The PDK used here is ASAP7 with modified .lib files: the timing, capacitance and power values were changed, while the .lef, .gds and wire RC files are unchanged. All results below are for the modified .lib, and differ from what the original PDK gives.

===== src/rtl/hazard_ctrl_if.sv =====
// hazard_ctrl_if: decode/exec side-band bundle between the pipeline and hazard_ctrl.
//   master : pipeline side, drives the ID instruction description and the exec redirect,
//            consumes stall/flush/issue, forwarding selects and event counters.
//   slave  : hazard_ctrl side.
// Signals:
//   dec_valid, dec_rs1_addr, dec_rs2_addr, dec_uses_rs1, dec_uses_rs2,
//   dec_rd_write_enable, dec_rd_addr, dec_is_load  - ID instruction description
//   pc_src                                         - exec redirect
//   stall_if, stall_id, flush_id, issue            - combinational sequencing controls
//   fwd_a_sel, fwd_b_sel                           - registered operand bypass selects
//   stall_count, flush_count                       - free-running event counters
interface hazard_ctrl_if;
   logic        dec_valid;
   logic [4:0]  dec_rs1_addr;
   logic [4:0]  dec_rs2_addr;
   logic        dec_uses_rs1;
   logic        dec_uses_rs2;
   logic        dec_rd_write_enable;
   logic [4:0]  dec_rd_addr;
   logic        dec_is_load;
   logic        pc_src;
   logic        stall_if;
   logic        stall_id;
   logic        flush_id;
   logic        issue;
   logic [1:0]  fwd_a_sel;
   logic [1:0]  fwd_b_sel;
   logic [31:0] stall_count;
   logic [31:0] flush_count;

   modport master (
      output dec_valid, dec_rs1_addr, dec_rs2_addr, dec_uses_rs1, dec_uses_rs2,
             dec_rd_write_enable, dec_rd_addr, dec_is_load, pc_src,
      input  stall_if, stall_id, flush_id, issue, fwd_a_sel, fwd_b_sel,
             stall_count, flush_count
   );

   modport slave (
      input  dec_valid, dec_rs1_addr, dec_rs2_addr, dec_uses_rs1, dec_uses_rs2,
             dec_rd_write_enable, dec_rd_addr, dec_is_load, pc_src,
      output stall_if, stall_id, flush_id, issue, fwd_a_sel, fwd_b_sel,
             stall_count, flush_count
   );
endinterface


===== src/rtl/hazard_ctrl.sv =====
// hazard_ctrl: hazard and sequencing controller for the five-stage pipeline.
// Tracks the destinations of the EX and MEM instructions, raises a one-cycle load-use stall,
// produces registered operand-forwarding selects and squashes decode for FLUSH_CYCLES cycles
// on every exec redirect. Also counts stall cycles and redirects.
// Ports:
//   clk   - pipeline clock, rising edge
//   rst_n - asynchronous active-low reset
//   bus   - hazard_ctrl_if.slave (decode description in, sequencing/forwarding/counters out)
// Parameter:
//   FLUSH_CYCLES - decode squash length per redirect including the pc_src cycle, 1..15
module hazard_ctrl #(
   parameter int unsigned FLUSH_CYCLES = 2
) (
   input logic          clk,
   input logic          rst_n,
   hazard_ctrl_if.slave bus
);

   typedef enum logic {StRun, StFlush} state_e;

   typedef struct packed {
      logic       v;
      logic       wr;
      logic [4:0] rd;
      logic       ld;
   } sb_entry_t;

   localparam logic       MultiFlush = (FLUSH_CYCLES > 1);
   localparam logic [3:0] FlushInit  = 4'(FLUSH_CYCLES - 1);

   state_e      state_q;
   logic [3:0]  cnt_q;
   sb_entry_t   ex_q, mem_q, ex_d;
   logic [1:0]  fwd_a_q, fwd_b_q, fwd_a_d, fwd_b_d;
   logic [31:0] stall_count_q, flush_count_q;
   logic        hz_load, stall, flush, issue;

   function automatic logic match(input sb_entry_t e, input logic [4:0] rs);
      return e.v && e.wr && (e.rd == rs);
   endfunction

   // Youngest producer wins; a load still in EX cannot bypass (that case stalls instead).
   function automatic logic [1:0] fwd_sel(input logic used, input logic [4:0] rs,
                                          input sb_entry_t ex, input sb_entry_t mem);
      if (used && match(ex, rs) && !ex.ld) return 2'd1;
      else if (used && match(mem, rs)) return 2'd2;
      else return 2'd0;
   endfunction

   always_comb begin
      hz_load = (state_q == StRun) && bus.dec_valid && ex_q.ld &&
                ((bus.dec_uses_rs1 && match(ex_q, bus.dec_rs1_addr)) ||
                 (bus.dec_uses_rs2 && match(ex_q, bus.dec_rs2_addr)));
      // A redirect squashes the consumer anyway, so it overrides the load-use stall.
      stall   = hz_load && !bus.pc_src;
      flush   = bus.pc_src || (state_q == StFlush);
      issue   = bus.dec_valid && !hz_load && !flush;

      ex_d    = '0;
      fwd_a_d = 2'd0;
      fwd_b_d = 2'd0;
      if (issue) begin
         ex_d.v  = 1'b1;
         // x0 is never a real destination, so it must never match a consumer.
         ex_d.wr = bus.dec_rd_write_enable && (bus.dec_rd_addr != 5'd0);
         ex_d.rd = bus.dec_rd_addr;
         ex_d.ld = bus.dec_is_load;
         fwd_a_d = fwd_sel(bus.dec_uses_rs1, bus.dec_rs1_addr, ex_q, mem_q);
         fwd_b_d = fwd_sel(bus.dec_uses_rs2, bus.dec_rs2_addr, ex_q, mem_q);
      end
   end

   // Redirect sequencer. cnt_q holds the remaining squash cycles after the pc_src cycle.
   always_ff @(posedge clk or negedge rst_n) begin
      if (!rst_n) begin
         state_q <= StRun;
         cnt_q   <= 4'd0;
      end else begin
         unique case (state_q)
            StRun: begin
               if (bus.pc_src && MultiFlush) begin
                  state_q <= StFlush;
                  cnt_q   <= FlushInit;
               end
            end
            StFlush: begin
               // pc_src is ignored here: EX only holds bubbles during the squash.
               if (cnt_q == 4'd1) begin
                  state_q <= StRun;
                  cnt_q   <= 4'd0;
               end else begin
                  cnt_q   <= cnt_q - 4'd1;
               end
            end
            default: begin
               state_q <= StRun;
               cnt_q   <= 4'd0;
            end
         endcase
      end
   end

   always_ff @(posedge clk or negedge rst_n) begin
      if (!rst_n) begin
         ex_q          <= '0;
         mem_q         <= '0;
         fwd_a_q       <= 2'd0;
         fwd_b_q       <= 2'd0;
         stall_count_q <= 32'd0;
         flush_count_q <= 32'd0;
      end else begin
         mem_q   <= ex_q;
         ex_q    <= ex_d;
         fwd_a_q <= fwd_a_d;
         fwd_b_q <= fwd_b_d;
         if (stall) stall_count_q <= stall_count_q + 32'd1;
         if (bus.pc_src && (state_q == StRun)) flush_count_q <= flush_count_q + 32'd1;
      end
   end

   assign bus.stall_if    = stall;
   assign bus.stall_id    = stall;
   assign bus.flush_id    = flush;
   assign bus.issue       = issue;
   assign bus.fwd_a_sel   = fwd_a_q;
   assign bus.fwd_b_sel   = fwd_b_q;
   assign bus.stall_count = stall_count_q;
   assign bus.flush_count = flush_count_q;

endmodule


===== src/flat_wrapper.sv =====
// flat-port wrapper written by rule: the top's interface ports become plain ports
module hazard_ctrl_flat 
#(
   parameter int unsigned FLUSH_CYCLES = 2
)
  (clk, rst_n, bus_dec_valid, bus_dec_rs1_addr, bus_dec_rs2_addr, bus_dec_uses_rs1, bus_dec_uses_rs2, bus_dec_rd_write_enable, bus_dec_rd_addr, bus_dec_is_load, bus_pc_src, bus_stall_if, bus_stall_id, bus_flush_id, bus_issue, bus_fwd_a_sel, bus_fwd_b_sel, bus_stall_count, bus_flush_count);
  hazard_ctrl_if bus_i ();
  input logic clk;
  input logic rst_n;
  input wire logic [$bits(bus_i.dec_valid)-1:0] bus_dec_valid;
  input wire logic [$bits(bus_i.dec_rs1_addr)-1:0] bus_dec_rs1_addr;
  input wire logic [$bits(bus_i.dec_rs2_addr)-1:0] bus_dec_rs2_addr;
  input wire logic [$bits(bus_i.dec_uses_rs1)-1:0] bus_dec_uses_rs1;
  input wire logic [$bits(bus_i.dec_uses_rs2)-1:0] bus_dec_uses_rs2;
  input wire logic [$bits(bus_i.dec_rd_write_enable)-1:0] bus_dec_rd_write_enable;
  input wire logic [$bits(bus_i.dec_rd_addr)-1:0] bus_dec_rd_addr;
  input wire logic [$bits(bus_i.dec_is_load)-1:0] bus_dec_is_load;
  input wire logic [$bits(bus_i.pc_src)-1:0] bus_pc_src;
  output wire logic [$bits(bus_i.stall_if)-1:0] bus_stall_if;
  output wire logic [$bits(bus_i.stall_id)-1:0] bus_stall_id;
  output wire logic [$bits(bus_i.flush_id)-1:0] bus_flush_id;
  output wire logic [$bits(bus_i.issue)-1:0] bus_issue;
  output wire logic [$bits(bus_i.fwd_a_sel)-1:0] bus_fwd_a_sel;
  output wire logic [$bits(bus_i.fwd_b_sel)-1:0] bus_fwd_b_sel;
  output wire logic [$bits(bus_i.stall_count)-1:0] bus_stall_count;
  output wire logic [$bits(bus_i.flush_count)-1:0] bus_flush_count;
  assign bus_i.dec_valid = bus_dec_valid;
  assign bus_i.dec_rs1_addr = bus_dec_rs1_addr;
  assign bus_i.dec_rs2_addr = bus_dec_rs2_addr;
  assign bus_i.dec_uses_rs1 = bus_dec_uses_rs1;
  assign bus_i.dec_uses_rs2 = bus_dec_uses_rs2;
  assign bus_i.dec_rd_write_enable = bus_dec_rd_write_enable;
  assign bus_i.dec_rd_addr = bus_dec_rd_addr;
  assign bus_i.dec_is_load = bus_dec_is_load;
  assign bus_i.pc_src = bus_pc_src;
  assign bus_stall_if = bus_i.stall_if;
  assign bus_stall_id = bus_i.stall_id;
  assign bus_flush_id = bus_i.flush_id;
  assign bus_issue = bus_i.issue;
  assign bus_fwd_a_sel = bus_i.fwd_a_sel;
  assign bus_fwd_b_sel = bus_i.fwd_b_sel;
  assign bus_stall_count = bus_i.stall_count;
  assign bus_flush_count = bus_i.flush_count;
  hazard_ctrl #(.FLUSH_CYCLES(FLUSH_CYCLES)) u_core (.clk(clk), .rst_n(rst_n), .bus(bus_i));
endmodule

===== config.mk =====
export PLATFORM = asap7
export DESIGN_NAME = hazard_ctrl_flat
export DESIGN_NICKNAME = d
export VERILOG_FILES = /design/src/rtl/hazard_ctrl_if.sv /design/src/rtl/hazard_ctrl.sv /design/src/flat_wrapper.sv
export SDC_FILE = /design/constraint.sdc
export NUM_CORES = 1
export LEC_CHECK = 0
export BUFFER_PORTS_ARGS = -buffer_cell BUFx2_ASAP7_75t_R
export CAP_MARGIN = 30
export CORE_AREA = 3 3 14 14.2
export CORNER = TC
export DETAILED_ROUTE_END_ITERATION = 10
export DIE_AREA = 0 0 17 17.2
export GPL_ROUTABILITY_DRIVEN = 0
export PLACE_DENSITY = 0.86
export SYNTH_ARGS = -nofsm -noshare
export SYNTH_HDL_FRONTEND = slang
export SYNTH_SLANG_ARGS = --single-unit
export TC_NLDM_LIB_FILES = /design/modified/asap7sc7p5t_AO_RVT_TT_nldm_211120.lib /design/modified/asap7sc7p5t_INVBUF_RVT_TT_nldm_220122.lib /design/modified/asap7sc7p5t_OA_RVT_TT_nldm_211120.lib /design/modified/asap7sc7p5t_SIMPLE_RVT_TT_nldm_211120.lib /design/modified/asap7sc7p5t_SEQ_RVT_TT_nldm_220123.lib

===== constraint.sdc =====
# times in ps, capacitances in fF
create_clock -name clk -period 556 [get_ports clk]
set_clock_uncertainty 20 [all_clocks]
set_input_delay 0 -clock clk [delete_from_list [all_inputs] [get_ports clk]]
set_output_delay 0 -clock clk [all_outputs]
set_load 10 [all_outputs]

===== asap7_excerpts/config.mk =====
# Some lines of asap7/config.mk
# A value set with ?= is a default, which the design's own settings replace.
export DONT_USE_CELLS          = *x1p*_ASAP7* *xp*_ASAP7*
export DONT_USE_CELLS          += SDF* ICG*
export IO_PLACER_H             ?= M4
export IO_PLACER_V             ?= M5
export MIN_ROUTING_LAYER       ?= M2
export MIN_CLK_ROUTING_LAYER   ?= M4
export MAX_ROUTING_LAYER       ?= M7

===== asap7_excerpts/tech.lef =====
# Some lines of asap7/lef/asap7_tech_1x_201209.lef
LAYER M2
  TYPE ROUTING ;
  DIRECTION HORIZONTAL ;
  WIDTH 0.018 ;
  PITCH 0.045 0.036 ;
END M2
LAYER M3
  TYPE ROUTING ;
  DIRECTION VERTICAL ;
  PITCH 0.036 ;
  WIDTH 0.018 ;
END M3
LAYER M4
  TYPE ROUTING ;
  DIRECTION HORIZONTAL ;
  PITCH 0.048 ;
  WIDTH 0.024 ;
END M4
LAYER M5
  TYPE ROUTING ;
  DIRECTION VERTICAL ;
  PITCH 0.048 ;
  WIDTH 0.024 ;
END M5
LAYER M6
  TYPE ROUTING ;
  DIRECTION HORIZONTAL ;
  PITCH 0.064 ;
  WIDTH 0.032 ;
END M6
LAYER M7
  TYPE ROUTING ;
  DIRECTION VERTICAL ;
  PITCH 0.064 ;
  WIDTH 0.032 ;
  TYPE ROUTING ;
  DIRECTION VERTICAL ;
END M7
# Some lines of asap7/lef/asap7sc7p5t_28_R_1x_220121a.lef
SITE asap7sc7p5t
  CLASS CORE ;
  SIZE 0.054 BY 0.270 ;
END asap7sc7p5t

===== asap7_excerpts/setRC.tcl =====
# Some lines of asap7/setRC.tcl
# Resistance in kohm and capacitance in fF, per um of wire. Final timing uses extracted values instead.
set_layer_rc -layer M2 -resistance 4.62311E-02 -capacitance 1.84542E-01
set_layer_rc -layer M3 -resistance 3.63251E-02 -capacitance 1.53955E-01
set_layer_rc -layer M4 -resistance 2.03083E-02 -capacitance 1.89434E-01
set_layer_rc -layer M5 -resistance 1.93005E-02 -capacitance 1.71593E-01
set_layer_rc -layer M6 -resistance 1.18619E-02 -capacitance 1.76146E-01
set_layer_rc -layer M7 -resistance 1.25311E-02 -capacitance 1.47030E-01
set_wire_rc -signal -resistance 3.23151E-02 -capacitance 1.73323E-01
set_wire_rc -clock -resistance 5.13971E-02 -capacitance 1.44549E-01

===== asap7_excerpts/modified/cells.lib =====
/* modified .lib (not the original values) */
/* Excerpt of the modified library that the flow read. Cells: for some kinds of gate, the type with
   the most instances after synthesis of the first run. Some cells of the worst setup path after
   synthesis of the first run are included. Delay tables are given for some arcs of that path, cut
   to the rows and columns near its slews and loads. Where several tables fit an arc's edges, the
   slowest sets its delay; tables that set no delay on this path are left out. Further tables are
   examples, with their first few index points only. Units and nominal conditions, the same in each
   file, are given once. Everything else is left out. */
/* /design/modified/asap7sc7p5t_AO_RVT_TT_nldm_211120.lib (modified) */
library (asap7sc7p5t_AO_RVT_TT_nldm_211120) {
  delay_model : table_lookup;
  capacitive_load_unit (1,ff);
  leakage_power_unit : "1pW";
  time_unit : "1ps";
  voltage_unit : "1V";
  input_threshold_pct_fall : 50;
  input_threshold_pct_rise : 50;
  nom_voltage : 0.7;
  output_threshold_pct_fall : 50;
  output_threshold_pct_rise : 50;
  slew_lower_threshold_pct_fall : 10;
  slew_lower_threshold_pct_rise : 10;
  slew_upper_threshold_pct_fall : 90;
  slew_upper_threshold_pct_rise : 90;
  lu_table_template (delay_template_7x7_x1) {
    variable_1 : input_net_transition;
    variable_2 : total_output_net_capacitance;
  }
  cell (AOI21x1_ASAP7_75t_R) {
    area : 0.11664;
    leakage_power () {
      value : 77.445;
    }
    pin (Y) {
      direction : output;
      function : "(!A1 * !B) + (!A2 * !B)";
      timing () {
        related_pin : "A1";
        timing_sense : negative_unate;
        timing_type : combinational;
        cell_rise (delay_template_7x7_x1) {
          index_1 ("5, 10");
          index_2 ("0.36, 0.72");
          values ( \
            "6.74367, 8.00482", \
            "7.77303, 9.02221" \
          );
        }
      }
    }
    pin (A1) {
      direction : input;
      capacitance : 1.09027;
      rise_capacitance : 1.07685;
      fall_capacitance : 1.09027;
    }
    pin (A2) {
      direction : input;
      capacitance : 0.944023;
      rise_capacitance : 0.944023;
      fall_capacitance : 0.943216;
    }
    pin (B) {
      direction : input;
      capacitance : 1.11168;
      rise_capacitance : 1.11168;
      fall_capacitance : 1.10975;
    }
  }
}
/* /design/modified/asap7sc7p5t_INVBUF_RVT_TT_nldm_220122.lib (modified) */
library (asap7sc7p5t_INVBUF_RVT_TT_nldm_211120) {
  lu_table_template (delay_template_7x7_x1) {
    variable_1 : input_net_transition;
    variable_2 : total_output_net_capacitance;
  }
  power_lut_template (power_template_7x7_x1) {
    variable_1 : input_transition_time;
    variable_2 : total_output_net_capacitance;
  }
  cell (BUFx2_ASAP7_75t_R) {
    area : 0.0729;
    leakage_power () {
      value : 88.6769;
    }
    pin (Y) {
      direction : output;
      function : "A";
      timing () {
        related_pin : "A";
        timing_sense : positive_unate;
        timing_type : combinational;
        cell_rise (delay_template_7x7_x1) {
          index_1 ("5, 10");
          index_2 ("1.44, 2.88");
          values ( \
            "14.2255, 17.0106", \
            "15.7187, 18.4453" \
          );
        }
      }
    }
    pin (A) {
      direction : input;
      capacitance : 0.470166;
      rise_capacitance : 0.470166;
      fall_capacitance : 0.470122;
    }
  }
  cell (INVx1_ASAP7_75t_R) {
    area : 0.04374;
    leakage_power () {
      value : 50.1356;
    }
    pin (Y) {
      direction : output;
      function : "!A";
      timing () {
        related_pin : "A";
        timing_sense : negative_unate;
        timing_type : combinational;
        cell_rise (delay_template_7x7_x1) {
          index_1 ("5, 10, 20");
          index_2 ("0.72, 1.44");
          values ( \
            "6.76901, 9.64443", \
            "8.52537, 11.3836", \
            "11.3613, 14.9632" \
          );
        }
      }
      internal_power () {
        related_pin : "A";
        rise_power (power_template_7x7_x1) {
          index_1 ("5, 10, 20");
          index_2 ("0.72, 1.44, 2.88");
          values ( \
            "0.115497, 0.118519, 0.120561", \
            "0.110425, 0.113276, 0.114149", \
            "0.108647, 0.110449, 0.114031" \
          );
        }
      }
    }
    pin (A) {
      direction : input;
      capacitance : 0.551736;
      rise_capacitance : 0.551736;
      fall_capacitance : 0.551486;
    }
  }
}
/* /design/modified/asap7sc7p5t_OA_RVT_TT_nldm_211120.lib (modified) */
library (asap7sc7p5t_OA_RVT_TT_nldm_211120) {
  lu_table_template (delay_template_7x7_x1) {
    variable_1 : input_net_transition;
    variable_2 : total_output_net_capacitance;
  }
  cell (OAI21x1_ASAP7_75t_R) {
    area : 0.11664;
    leakage_power () {
      value : 67.2408;
    }
    pin (Y) {
      direction : output;
      function : "(!A1 * !A2) + (!B)";
      timing () {
        related_pin : "A1";
        timing_sense : negative_unate;
        timing_type : combinational;
        cell_rise (delay_template_7x7_x1) {
          index_1 ("5, 10");
          index_2 ("0.72, 1.44, 2.88");
          values ( \
            "10.6415, 13.5768, 19.4023", \
            "12.2041, 15.1688, 21.0311" \
          );
        }
      }
    }
    pin (A1) {
      direction : input;
      capacitance : 0.967788;
      rise_capacitance : 0.967788;
      fall_capacitance : 0.954434;
    }
    pin (A2) {
      direction : input;
      capacitance : 0.828672;
      rise_capacitance : 0.828672;
      fall_capacitance : 0.828607;
    }
    pin (B) {
      direction : input;
      capacitance : 1.0881;
      rise_capacitance : 1.08624;
      fall_capacitance : 1.0881;
    }
  }
}
/* /design/modified/asap7sc7p5t_SIMPLE_RVT_TT_nldm_211120.lib (modified) */
library (asap7sc7p5t_SIMPLE_RVT_TT_nldm_211120) {
  lu_table_template (delay_template_7x7_x1) {
    variable_1 : input_net_transition;
    variable_2 : total_output_net_capacitance;
  }
  power_lut_template (power_template_7x7_x1) {
    variable_1 : input_transition_time;
    variable_2 : total_output_net_capacitance;
  }
  cell (AND4x1_ASAP7_75t_R) {
    area : 0.10206;
    leakage_power () {
      value : 54.3554;
    }
    pin (Y) {
      direction : output;
      function : "(A * B * C * D)";
      timing () {
        related_pin : "A";
        timing_sense : positive_unate;
        timing_type : combinational;
        cell_rise (delay_template_7x7_x1) {
          index_1 ("5, 10, 20");
          index_2 ("0.72, 1.44");
          values ( \
            "26.152, 30.2483", \
            "27.2729, 31.4042", \
            "29.8678, 33.9597" \
          );
        }
      }
    }
    pin (A) {
      direction : input;
      capacitance : 0.630297;
      rise_capacitance : 0.629071;
      fall_capacitance : 0.630297;
    }
    pin (B) {
      direction : input;
      capacitance : 0.585672;
      rise_capacitance : 0.585672;
      fall_capacitance : 0.573639;
    }
    pin (C) {
      direction : input;
      capacitance : 0.582262;
      rise_capacitance : 0.582262;
      fall_capacitance : 0.568255;
    }
    pin (D) {
      direction : input;
      capacitance : 0.601846;
      rise_capacitance : 0.601846;
      fall_capacitance : 0.58809;
    }
  }
  cell (NAND2x1_ASAP7_75t_R) {
    area : 0.08748;
    leakage_power () {
      value : 85.7614;
    }
    pin (Y) {
      direction : output;
      function : "(!A) + (!B)";
      timing () {
        related_pin : "A";
        timing_sense : negative_unate;
        timing_type : combinational;
        cell_rise (delay_template_7x7_x1) {
          index_1 ("5, 10, 20");
          index_2 ("0.72, 1.44, 2.88");
          values ( \
            "11.7261, 15.0757, 21.6088", \
            "13.6645, 17.124, 23.6353", \
            "17.7983, 21.1926, 27.7846" \
          );
        }
      }
    }
    pin (A) {
      direction : input;
      capacitance : 0.802048;
      rise_capacitance : 0.802048;
      fall_capacitance : 0.772717;
    }
    pin (B) {
      direction : input;
      capacitance : 0.802168;
      rise_capacitance : 0.800963;
      fall_capacitance : 0.802168;
    }
  }
  cell (NOR2x1_ASAP7_75t_R) {
    area : 0.08748;
    leakage_power () {
      value : 80.4215;
    }
    pin (Y) {
      direction : output;
      function : "(!A * !B)";
      timing () {
        related_pin : "A";
        timing_sense : negative_unate;
        timing_type : combinational;
        cell_rise (delay_template_7x7_x1) {
          index_1 ("5, 10, 20");
          index_2 ("0.72, 1.44");
          values ( \
            "6.07748, 7.91469", \
            "7.06208, 8.91379", \
            "8.62534, 10.6858" \
          );
        }
      }
    }
    pin (A) {
      direction : input;
      capacitance : 0.741006;
      rise_capacitance : 0.71317;
      fall_capacitance : 0.741006;
    }
    pin (B) {
      direction : input;
      capacitance : 0.752713;
      rise_capacitance : 0.752713;
      fall_capacitance : 0.750885;
    }
  }
  cell (OR4x1_ASAP7_75t_R) {
    area : 0.10206;
    leakage_power () {
      value : 65.7319;
    }
    pin (Y) {
      direction : output;
      function : "(A) + (B) + (C) + (D)";
    }
    pin (A) {
      direction : input;
      capacitance : 0.602137;
      rise_capacitance : 0.602137;
      fall_capacitance : 0.598423;
    }
    pin (B) {
      direction : input;
      capacitance : 0.557374;
      rise_capacitance : 0.546485;
      fall_capacitance : 0.557374;
    }
    pin (C) {
      direction : input;
      capacitance : 0.553255;
      rise_capacitance : 0.542399;
      fall_capacitance : 0.553255;
    }
    pin (D) {
      direction : input;
      capacitance : 0.572904;
      rise_capacitance : 0.56034;
      fall_capacitance : 0.572904;
    }
  }
  cell (OR4x2_ASAP7_75t_R) {
    area : 0.11664;
    pin (Y) {
      direction : output;
      function : "(A) + (B) + (C) + (D)";
      timing () {
        related_pin : "D";
        timing_sense : positive_unate;
        timing_type : combinational;
        cell_fall (delay_template_7x7_x1) {
          index_1 ("20, 40");
          index_2 ("2.88, 5.76");
          values ( \
            "56.2312, 64.1004", \
            "59.8084, 67.6514" \
          );
        }
      }
    }
    pin (A) {
      direction : input;
      capacitance : 0.600195;
      rise_capacitance : 0.600195;
      fall_capacitance : 0.599169;
    }
    pin (B) {
      direction : input;
      capacitance : 0.557093;
      rise_capacitance : 0.545257;
      fall_capacitance : 0.557093;
    }
    pin (C) {
      direction : input;
      capacitance : 0.553807;
      rise_capacitance : 0.542314;
      fall_capacitance : 0.553807;
    }
    pin (D) {
      direction : input;
      capacitance : 0.571395;
      rise_capacitance : 0.558969;
      fall_capacitance : 0.571395;
    }
  }
  cell (OR5x1_ASAP7_75t_R) {
    area : 0.11664;
    pin (Y) {
      direction : output;
      function : "(A) + (B) + (C) + (D) + (E)";
      timing () {
        related_pin : "E";
        timing_sense : positive_unate;
        timing_type : combinational;
        cell_fall (delay_template_7x7_x1) {
          index_1 ("20, 40");
          index_2 ("0.72, 1.44, 2.88");
          values ( \
            "51.3197, 56.1174, 63.834", \
            "54.7441, 59.5563, 67.2621" \
          );
        }
      }
    }
    pin (A) {
      direction : input;
      capacitance : 0.521828;
      rise_capacitance : 0.521828;
      fall_capacitance : 0.52045;
    }
    pin (B) {
      direction : input;
      capacitance : 0.474364;
      rise_capacitance : 0.462738;
      fall_capacitance : 0.474364;
    }
    pin (C) {
      direction : input;
      capacitance : 0.472686;
      rise_capacitance : 0.460727;
      fall_capacitance : 0.472686;
    }
    pin (D) {
      direction : input;
      capacitance : 0.473322;
      rise_capacitance : 0.461611;
      fall_capacitance : 0.473322;
    }
    pin (E) {
      direction : input;
      capacitance : 0.511003;
      rise_capacitance : 0.498444;
      fall_capacitance : 0.511003;
    }
  }
  cell (TIEHIx1_ASAP7_75t_R) {
    area : 0.04374;
    leakage_power () {
      value : 0.605015;
    }
    pin (H) {
      direction : output;
      function : "1";
    }
  }
  cell (XNOR2x1_ASAP7_75t_R) {
    area : 0.17496;
    pin (Y) {
      direction : output;
      function : "(A * B) + (!A * !B)";
      timing () {
        related_pin : "B";
        timing_sense : negative_unate;
        timing_type : combinational;
        when : "!A";
        cell_rise (delay_template_7x7_x1) {
          index_1 ("20, 40");
          index_2 ("0.72, 1.44");
          values ( \
            "9.22231, 11.2851", \
            "11.5801, 14.0301" \
          );
        }
      }
    }
    pin (A) {
      direction : input;
      capacitance : 1.24604;
      rise_capacitance : 1.21882;
      fall_capacitance : 1.24604;
    }
    pin (B) {
      direction : input;
      capacitance : 1.24341;
      rise_capacitance : 1.23446;
      fall_capacitance : 1.24341;
    }
  }
  cell (XNOR2x2_ASAP7_75t_R) {
    area : 0.16038;
    leakage_power () {
      value : 139.557;
    }
    pin (Y) {
      direction : output;
      function : "(A * B) + (!A * !B)";
      internal_power () {
        related_pin : "B";
        when : "!A";
        rise_power (power_template_7x7_x1) {
          index_1 ("5, 10");
          index_2 ("1.44, 2.88");
          values ( \
            "0.470103, 0.477628", \
            "0.466303, 0.473515" \
          );
        }
      }
    }
    pin (A) {
      direction : input;
      capacitance : 0.797577;
      rise_capacitance : 0.794082;
      fall_capacitance : 0.797577;
    }
    pin (B) {
      direction : input;
      capacitance : 0.771085;
      rise_capacitance : 0.771085;
      fall_capacitance : 0.685331;
    }
  }
}
/* /design/modified/asap7sc7p5t_SEQ_RVT_TT_nldm_220123.lib (modified) */
library (asap7sc7p5t_SEQ_RVT_TT_nldm_220123) {
  lu_table_template (delay_template_7x7) {
    variable_1 : input_net_transition;
    variable_2 : total_output_net_capacitance;
  }
  power_lut_template (passive_power_template_7x1) {
    variable_1 : input_transition_time;
  }
  cell (DFFASRHQNx1_ASAP7_75t_R) {
    area : 0.37908;
    leakage_power () {
      value : 181.79;
    }
    pin (QN) {
      direction : output;
      function : "IQN";
      timing () {
        related_pin : "CLK";
        timing_sense : non_unate;
        timing_type : rising_edge;
        cell_fall (delay_template_7x7) {
          index_1 ("5, 10");
          index_2 ("0.72, 1.44, 2.88, 5.76");
          values ( \
            "46.0383, 51.157, 59.1502, 70.9679", \
            "47.5445, 52.675, 60.672, 72.4896" \
          );
        }
      }
    }
    pin (CLK) {
      direction : input;
      capacitance : 0.476786;
      rise_capacitance : 0.476786;
      fall_capacitance : 0.474929;
      internal_power () {
        when : "(!D * !RESETN * !SETN * !QN)";
        rise_power (passive_power_template_7x1) {
          index_1 ("5, 10, 20");
          values ( \
            "0.272354, 0.26939, 0.264413" \
          );
        }
      }
    }
    pin (D) {
      direction : input;
      capacitance : 0.578529;
      rise_capacitance : 0.578529;
      fall_capacitance : 0.575518;
    }
    pin (RESETN) {
      direction : input;
      capacitance : 0.761984;
      rise_capacitance : 0.761984;
      fall_capacitance : 0.759444;
    }
    pin (SETN) {
      direction : input;
      capacitance : 1.11183;
      rise_capacitance : 1.10956;
      fall_capacitance : 1.11183;
    }
    ff (IQN,IQNN) {
      clear : "!SETN";
      clocked_on : "CLK";
      next_state : "!D";
      preset : "!RESETN";
    }
  }
}

(results with the modified .lib)
Use of the excerpt's cells after synthesis of the first run
{"lib_cell": "DFFASRHQNx1", "count": 88, "total_area_um2": 33.359}
{"lib_cell": "INVx1", "count": 81, "total_area_um2": 3.543}
{"lib_cell": "XNOR2x2", "count": 63, "total_area_um2": 10.104}
{"lib_cell": "NOR2x1", "count": 21, "total_area_um2": 1.837}
{"lib_cell": "AND4x1", "count": 20, "total_area_um2": 2.041}
{"lib_cell": "OR4x1", "count": 17, "total_area_um2": 1.735}
{"lib_cell": "OR5x1", "count": 11, "total_area_um2": 1.283}
{"lib_cell": "BUFx2", "count": 8, "total_area_um2": 0.583}
{"lib_cell": "OAI21x1", "count": 6, "total_area_um2": 0.700}
{"lib_cell": "NAND2x1", "count": 5, "total_area_um2": 0.437}
{"lib_cell": "AOI21x1", "count": 4, "total_area_um2": 0.467}
{"lib_cell": "XNOR2x1", "count": 2, "total_area_um2": 0.350}
{"lib_cell": "OR4x2", "count": 1, "total_area_um2": 0.117}
{"lib_cell": "TIEHIx1", "count": 1, "total_area_um2": 0.044}
{"lib_cell": "other types (8)", "count": 89, "total_area_um2": 9.579}
{"lib_cell": "all cells", "count": 417, "total_area_um2": 66.179}

Slew, load and delay along the worst setup path after synthesis of the first run
No wires, ideal clock.
{"block": "synth_path_start", "path_kind": "register to register", "launch_clock_arrival_ps": 0.0}
{"lib_cell": "DFFASRHQNx1", "pins": "CLK->QN", "edge_in_out": "rise->fall", "input_slew_ps": 0.0, "load_fF": 2.67, "cell_delay_ps": 56.5, "t_out_ps": 56.5}
{"lib_cell": "OR5x1", "pins": "B->Y", "edge_in_out": "fall->fall", "input_slew_ps": 32.3, "load_fF": 1.59, "cell_delay_ps": 54.5, "t_out_ps": 111.0}
{"lib_cell": "OR4x2", "pins": "D->Y", "edge_in_out": "fall->fall", "input_slew_ps": 24.2, "load_fF": 4.51, "cell_delay_ps": 61.4, "t_out_ps": 172.4}
{"lib_cell": "OR4x1", "pins": "C->Y", "edge_in_out": "fall->fall", "input_slew_ps": 30.0, "load_fF": 3.72, "cell_delay_ps": 58.1, "t_out_ps": 230.6}
{"lib_cell": "OR5x1", "pins": "E->Y", "edge_in_out": "fall->fall", "input_slew_ps": 36.2, "load_fF": 1.24, "cell_delay_ps": 57.6, "t_out_ps": 288.2}
{"lib_cell": "XNOR2x1", "pins": "B->Y", "edge_in_out": "fall->rise", "input_slew_ps": 21.4, "load_fF": 0.58, "cell_delay_ps": 9.0, "t_out_ps": 297.1}
{"block": "synth_path_end", "t_arrival_ps": 297.1, "t_required_ps": 512.6, "path_slack_ps": 215.5}

(results with the modified .lib)
==> results of run 1 <==
-- cell type report --
type                       count  share of cell area
tie                           88              0.0454
sequential                    88               0.393
tap                           80              0.0275
multi-input combinational    239               0.338
inverter                      81              0.0418
timing repair buffer         160               0.138
clock buffer                  11              0.0136
clock inverter                 4             0.00344
-- worst max-delay path by stage --
stage / depth (start not counted) / startpoint / slack [ps] / end
after global placement: 5 / u_core.ex_q[3] / 208 / bus_issue
after CTS: 5 / u_core.ex_q[2] / 143 / bus_issue
final: 5 / u_core.ex_q[2] / 135 / bus_issue
after detailed placement: 5 / u_core.ex_q[2] / 203 / bus_issue
after global routing: 5 / u_core.ex_q[2] / 121 / bus_issue
after floorplan: 5 / u_core.bus.flush_count[1] / 216 / u_core.bus.flush_count[29]
-- Yosys cell counts (2+ instances only) --
cell / number / area (um2)
AOI21x1: 4 / 0.467
OR2x2: 7 / 0.612
XOR2x2: 18 / 2.89
XNOR2x1: 2 / 0.350
AND3x1: 18 / 1.57
OR4x1: 17 / 1.74
NOR3x1: 2 / 0.321
OR5x1: 11 / 1.28
INVx1: 81 / 3.54
AND2x2: 19 / 1.66
AND4x1: 20 / 2.04
XNOR2x2: 63 / 10.1
OAI21x1: 6 / 0.700
NAND2x1: 5 / 0.437
BUFx2: 8 / 0.583
NOR2x1: 21 / 1.84
AND5x1: 10 / 1.17
DFFASRHQNx1: 88 / 33.4
OR3x1: 14 / 1.22
-- registers in the layout, indices dropped and copies added, names as in the netlist --
| register | cells |
|---|---|
| u_core.mem_q | 7 |
| u_core.bus.stall_count | 32 |
| u_core.ex_q | 8 |
| u_core.state_q | 1 |
| u_core.bus.fwd_a_sel | 2 |
| u_core.bus.fwd_b_sel | 2 |
| u_core.cnt_q | 4 |
| u_core.bus.flush_count | 32 |
-- metrics by stage --
stage	instance area, um2	std cells	utilization	power (mW)
2_1_floorplan	70.0	504	-	0.246
3_3_place_gp	78.7	671	0.665	0.263
3_5_place_dp	78.7	671	0.665	0.265
4_1_cts	84.8	750	0.716	0.367
5_1_grt	84.9	751	0.717	0.383
6_report	84.9	751	0.717	0.369
-- logic make-up (layout without fill, tap and decap cells) --
| kind of cell | count (synthesis) | after routing | share of synthesized area |
|---|---|---|---|
| AO/OA/AOI/OAI | 11 | 11 | 0.0196 |
| AND/OR/NAND/NOR | 145 | 145 | 0.212 |
| XOR/XNOR | 83 | 83 | 0.202 |
| other | 1 | 88 | 0.000661 |
| flip-flops | 88 | 88 | 0.504 |
| buffers and inverters | 89 | 256 | 0.0623 |
-- timing repair --
| item | in CTS | in global routing |
|---|---|---|
| resized for setup | 0 | 0 |
| setup buffers | 0 | 0 |
| hold endpoints to repair | 56 | 1 |
| hold buffers | 64 | 1 |
-- worst max-delay path, stage by stage, from the launching register on --
cell	delay, ps
DFFASRHQNx1	66
XOR2x2	27
AND5x1	41
AO22x1	96
AOI21x1	66
BUFx2	47
-- report_power, final --
group	internal [mW]	switching (mW)
clock network	0.0344	0.0637
logic	0.0407	0.0565
registers	0.159	0.0152
total	0.234	0.135
-- placed cells by master, fill, tap and decap left out, drive strengths merged --
cell,instances
BUF,171
DFFASRHQN,88
TIEHI,88
INV,85
XNOR2,65
NOR2,21
AND4,20
AND2,19
XOR2,18
AND3,18
OR4,18
OR3,14
OR5,11
AND5,10
OR2,7
OAI21,6
NAND2,5
AOI21,4
NOR3,2
AO22,1
-- layer usage --
layer	share of wire	wire (um)	GRT usage
M2	0.32	484	0.118
M3	0.51	781	0.133
M4	0.13	199	0.0356
M5	0.037	57	0.0184
M6	0	0	0
M7	0	0	0
==> metrics.cfg, run 1 <==
[timing]
fmax_ghz=2.37
rsz0062_at_grt=no
hold-worst-slack_ps=1.86
setup_slack_ps=135
relSlewSlack=0.395
period_needed_ps=421
tightest_slew_ps=194
setup_violations=0
hold_viol=0
drv_slew=0
fin_crit_sh=0.758
tns_ps=0

[critical_path]
required_ps=536
cp_data_arrival_time_ps=401
worstPathMaxFanout=33
r2r_slack_ps=176
criticalPathCategory=reg2out
rr_worst_depth=6
r2r-start=u_core.ex_q[2]
cp-end-kind=output port
r2r_end=u_core.ex_q[5]
startpoint_type=flop

[final_layout]
fillers=541
multi_input_area_um2=28.6
antenna_cells=0
fin_nets=690
layout-drive-gt1-share=0.422
register_area_um2=33.4
area_growth_pct=28.2

[floorplan]
rows=40
io_pins=95
dieArea_um2=292
die_h_um=17.2
fp.coreArea_um2=118
initial_core_util=0.559
die_x_um=17

[place]
place_ws_ps=203
dp_hpwl_mm=1.11
io_buffers=94

[yosys]
synth.avg_cell_area_um2=0.159
synth_cells=417
async_flop_share=1.00
synth_seq_cells=88
synth_top_flop_cell=DFFASRHQNx1
yosys.cell_types.count=22
seq_area_frac_synth=0.504
ys_warn_count=1
synth_area_um2=66.2

[clocking]
cts_tree=done
cts_root_buf=BUFx4
clock-sinks=88
cts_buffer_depth=2
htree_num_levels=3
cts.clk_slew.worst_paths_ps=24
cts_buffers=9
clk_latency_ps=53

[global_routing]
grt_max_degree=52
grt_pass1_wl_mm=2.37
grt_use_total=0.0627
gr-total-overflow=0
first_global_vias=4522

[min_path]
worstHoldPathCells=6
whs_endpoint=u_core.ex_q[7]
min-delay-start=bus_dec_valid
hold_class=in2reg

[detailed_routing]
wl_per_cell_um=2.03
via_per_inst=6.23
ant_nets=0
drt_wl_total_mm=1.52
vias=4678
drtIter0Drc=123
detail_route.first_pass.iterations=3
drc=0

[power]
peakVddDrop_uv=2040
p_leak_nw=45.5
powerDensity_nw_per_um2=4350

[status]
status=finished, final reports clean

[job]
max_cap_violations=0

No activity file was read; power rests on OpenSTA's default activity.
==> inputs of run 2 (changes only) <==
clock period = 420 ps   (was 556 ps; I/O delays follow)
(results with the modified .lib)
==> run 2 against run 1 <==
Effect of this change:
- hold slack better by 0.50 ps
- non-clock buffer count is 2 higher
- largest power group unchanged
- largest cell class unchanged
- highest routed layer unchanged
- critical path depth stayed put
- critical path type is now reg2reg
==> metrics.cfg, run 2 (synthesis gave the netlist of run 1 again) <==
[status]
status=finished, final reports clean

[detailed_routing]
wl_per_cell_um=2.02
vias=4752
drt_wl_total_mm=1.52
via_per_inst=6.31
detail_route.first_pass.iterations=4
drtIter0Drc=116
ant_nets=0
drc=0

[power]
powerDensity_nw_per_um2=5800
peakVddDrop_uv=2810
p_leak_nw=45.9

[critical_path]
path_cells=OR5x1, OR4x2, OR4x1, OR5x1, XNOR2x1
criticalPathCategory=reg2reg
max_stage_delay_ps=65
cp_num_buf_inv=0
cp-end-kind=flop
required_ps=435
startpoint_type=flop
cp_top_family=simple AND/OR/NAND/NOR gates
crit_top_cell=OR5x1
r2r-start=u_core.bus.flush_count[2]
critPathLaunch=u_core.bus.flush_count[2]
cp_data_arrival_time_ps=373
crit_slowest_cell=DFFASRHQNx1
worstPathMaxFanout=7

[floorplan]
dieArea_um2=292
io_pins=95
rows=40
fp.coreArea_um2=118
initial_core_util=0.559
die_h_um=17.2
die_x_um=17

[place]
io_buffers=94
placed_area_um2=79.1
dp_hpwl_mm=1.10
place_inst=675

[final_layout]
antenna_cells=0
finish.cell_count_without_fillers=753
register_area_um2=33.4
multi_input_area_um2=28.6
fin_nets=692
final_cell_mix=157 x BUFx2, 88 x DFFASRHQNx1, 88 x TIEHIx1
stdcell_area_um2=85.2
final_common_cell=BUFx2
post-route-util=0.720
area_growth_pct=28.8
layout-drive-gt1-share=0.423
fillers=508

[timing]
hold_viol=0
setup_violations=0
fin_crit_sh=0.852
tightest_slew_ps=198
rsz0062_at_grt=no
drv_slew=0
tns_ps=0
period_needed_ps=358
fmax_ghz=2.80
relSlewSlack=0.380

[min_path]
hold_class=in2reg
min-delay-start=bus_dec_rd_addr[4]

[global_routing]
gr-total-overflow=0
first_global_vias=4450
grt_pass1_wl_mm=2.36
grt_use_total=0.0622
grt_max_degree=53

[clocking]
cts.clk_slew.worst_paths_ps=21
cts_tree=done
cts_buffers=9
cts_setup_buffers=0
clk_latency_ps=51
clock-sinks=88
cts_root_buf=BUFx4
cts_buffer_depth=2
htree_num_levels=3

[job]
max_cap_violations=0

[run 2: path summary, 6_finish.rpt]
check / to / slack, ps / cells after the start
worst max-delay path: u_core.bus.flush_count[29] / 62 / 5
worst min-delay path: u_core.ex_q[5] / 2 / 6
worst max register to register: u_core.bus.flush_count[29] / 62 / 5
worst min register to register: u_core.mem_q[6] / 28 / 1
max in group asynchronous: u_core.bus.stall_count[10] / 310 / 6
min in group asynchronous: u_core.mem_q[4] / 8 / 7
[run 2: timing repair]
| action | 4_1_cts | 5_1_grt |
|---|---|---|
| hold buffers | 63 | 0 |
| resized for setup | 0 | 0 |
| hold endpoints to repair | 74 | 0 |
[run 2: layer usage]
metal,vias to the layer above,global-route usage,wire length [um]
M7,-,0,0
M6,0,0,0
M2,2611,0.125,485
M3,324,0.129,771
M4,57,0.0317,210
M1,1760,-,-
M5,0,0.0170,55
[run 2: stage by stage]
step                power [mW]  hold WS, ps  worst slack, ps
CTS                      0.493        0.242             67.8
global placement         0.350        -2.90             74.8
finish                   0.494         2.36             62.3
global route             0.510         1.06             56.3
floorplan                0.326        -38.6             79.5
detailed placement       0.353        -2.68             72.0
[run 2: worst register-to-register path: cells and delay by family, from the launching register on]
| family | cells | stage delay (ps) |
|---|---|---|
| simple gates | 4 | 248 |
| flops | 1 | 65 |
| xor+xnor | 1 | 9 |
[run 2: cell type report]
class / instances / share of cell area
tie: 88 / 0.0452
sequential: 88 / 0.391
inverter: 81 / 0.0416
tap: 80 / 0.0274
multi-input combinational: 239 / 0.336
timing repair buffer: 162 / 0.140
clock buffer: 15 / 0.0183
[run 2: power breakdown]
part	switching [mW]	total [mW]	leakage, nW	internal [mW]
sequential	0.0173	0.228	9.67	0.210
combinational	0.0777	0.133	35.1	0.0555
clock	0.0769	0.134	1.19	0.0566
==> inputs of run 3 (changes only) <==
RECOVER_POWER = 25   (was unset)
clock period = 381 ps   (was 420 ps; I/O delays follow)
(results with the modified .lib)
==> run 3 against run 2 <==
Effect of this change:
- sequential power is 10% higher
- non-clock buffer count is 4 higher
- sequential cell count stayed put
- die area stayed put
- via count is 0.25% higher
- final area is 0.56% higher
- combinational power is 11% higher
- largest cell class unchanged
- highest routed layer unchanged
==> metrics.cfg, run 3 (synthesis gave the netlist of run 1 again) <==
[power]
peakVddDrop_uv=3050
p_switching_uw=204
power_frac_clock=0.291
swShare=0.362
comb_power_share=0.263
powerDensity_nw_per_um2=6570
internal_power_uw=360
p_leak_nw=46.4
pwr-share-seq=0.446

[detailed_routing]
ant_nets=0
drtIter0Drc=200
drc=0
wl_per_cell_um=2.06
vias=4764
via_per_inst=6.28
detail_route.first_pass.iterations=3
drt_wl_total_mm=1.56

[critical_path]
required_ps=361
startpoint_type=flop
criticalPathCategory=reg2out
cp-end-kind=output port
worstPathMaxFanout=33
cp_data_arrival_time_ps=343

[clocking]
htree_num_levels=3
cts_buffer_depth=2
clock-sinks=88
cts.clk_slew.worst_paths_ps=23
cts_resized=0
cts_tree=done
hold_buffers=67
cts_buffers=9
cts_setup_buffers=0
cts_root_buf=BUFx4
clk_latency_ps=53

[floorplan]
die_h_um=17.2
die_x_um=17
dieArea_um2=292
initial_core_util=0.559
io_pins=95
rows=40
fp.coreArea_um2=118

[final_layout]
area_growth_pct=29.5
multi_input_area_um2=28.6
register_area_um2=33.4
final_cell_mix=162 x BUFx2, 88 x DFFASRHQNx1, 88 x TIEHIx1
fin_nets=696
layout-drive-gt1-share=0.428
antenna_cells=0
final_common_cell=BUFx2
stdcell_area_um2=85.7
fillers=530

[timing]
hold_viol=0
fin_crit_sh=0.952
tns_ps=0
drv_slew=0
setup_violations=0
period_needed_ps=363
rsz0062_at_grt=no
fmax_ghz=2.76
relSlewSlack=0.337
tightest_slew_ps=212

[global_routing]
grt_use_total=0.0641
gr-total-overflow=0
grt_max_degree=52
grt_pass1_wl_mm=2.43
first_global_vias=4479

[place]
dp_hpwl_mm=1.11
placed_area_um2=79.1
io_buffers=94

[status]
status=finished, final reports clean

[job]
max_cap_violations=0

[min_path]
hold_class=in2reg

-- run 3: cell count changes in the layout (fill, tap and decap cells not counted) --
cell	delta
BUFx2	+5
INVx5	+1
BUFx4	-3
BUFx6f	-1
INVx6	+1
BUFx4f	-1
INVx3	+2
BUFx16f	+1
-- run 3: power groups by stage --
stage	Clock, mW	Sequential (mW)	Combinational, mW
floorplan	0	0.254	0.106
global placement	0	0.256	0.131
detailed placement	0	0.257	0.133
CTS	0.165	0.250	0.146
global route	0.175	0.252	0.154
finish	0.164	0.251	0.148
-- run 3: area by class of cell --
class,count,area share
well taps,80,0.0272
clock buffers,12,0.0170
multi-input cells,239,0.334
tie cells,88,0.0449
inverters,81,0.0413
clock inverters,4,0.00425
repair buffers,166,0.142
flip-flops and latches,88,0.389
-- run 3: worst max-delay path: stages (launching register included) --
cell,delay [ps]
DFFASRHQNx1,66
XOR2x2,28
AND5x1,42
AO22x1,22
BUFx3,34
AOI21x1,45
BUFx2,43
-- run 3: metrics by stage --
step	cells	setup slack [ps]	power (mW)	hold WS, ps	util
floorplan	504	40.5	0.360	-38.6	-
global placement	675	35.8	0.386	-2.98	0.668
detailed placement	675	32.7	0.390	-2.75	0.668
CTS	758	28.3	0.561	1.86	0.725
global route	758	2.91	0.582	3.83	0.724
finish	758	18.4	0.563	3.46	0.724
-- run 3: path summary, 6_finish.rpt --
path	from	to	slack [ps]	cells past startpoint
min in group asynchronous	rst_n	u_core.bus.flush_count[29]	20	6
max in group asynchronous	rst_n	u_core.mem_q[6]	267	6
worst min-delay path	bus_dec_valid	u_core.ex_q[7]	3	6
worst min register to register	u_core.ex_q[7]	u_core.mem_q[7]	26	1
worst max register to register	u_core.bus.flush_count[1]	u_core.bus.flush_count[29]	23	5
worst max-delay path	u_core.ex_q[2]	bus_issue	18	6
-- run 3: metal layers --
layer | up-vias | GRT usage | wire length [um]
M7 | - | 0 | 0
M4 | 63 | 0.0398 | 230
M2 | 2607 | 0.121 | 465
M6 | 0 | 0 | 0
M1 | 1771 | - | -
M3 | 323 | 0.133 | 792
M5 | 0 | 0.0198 | 70
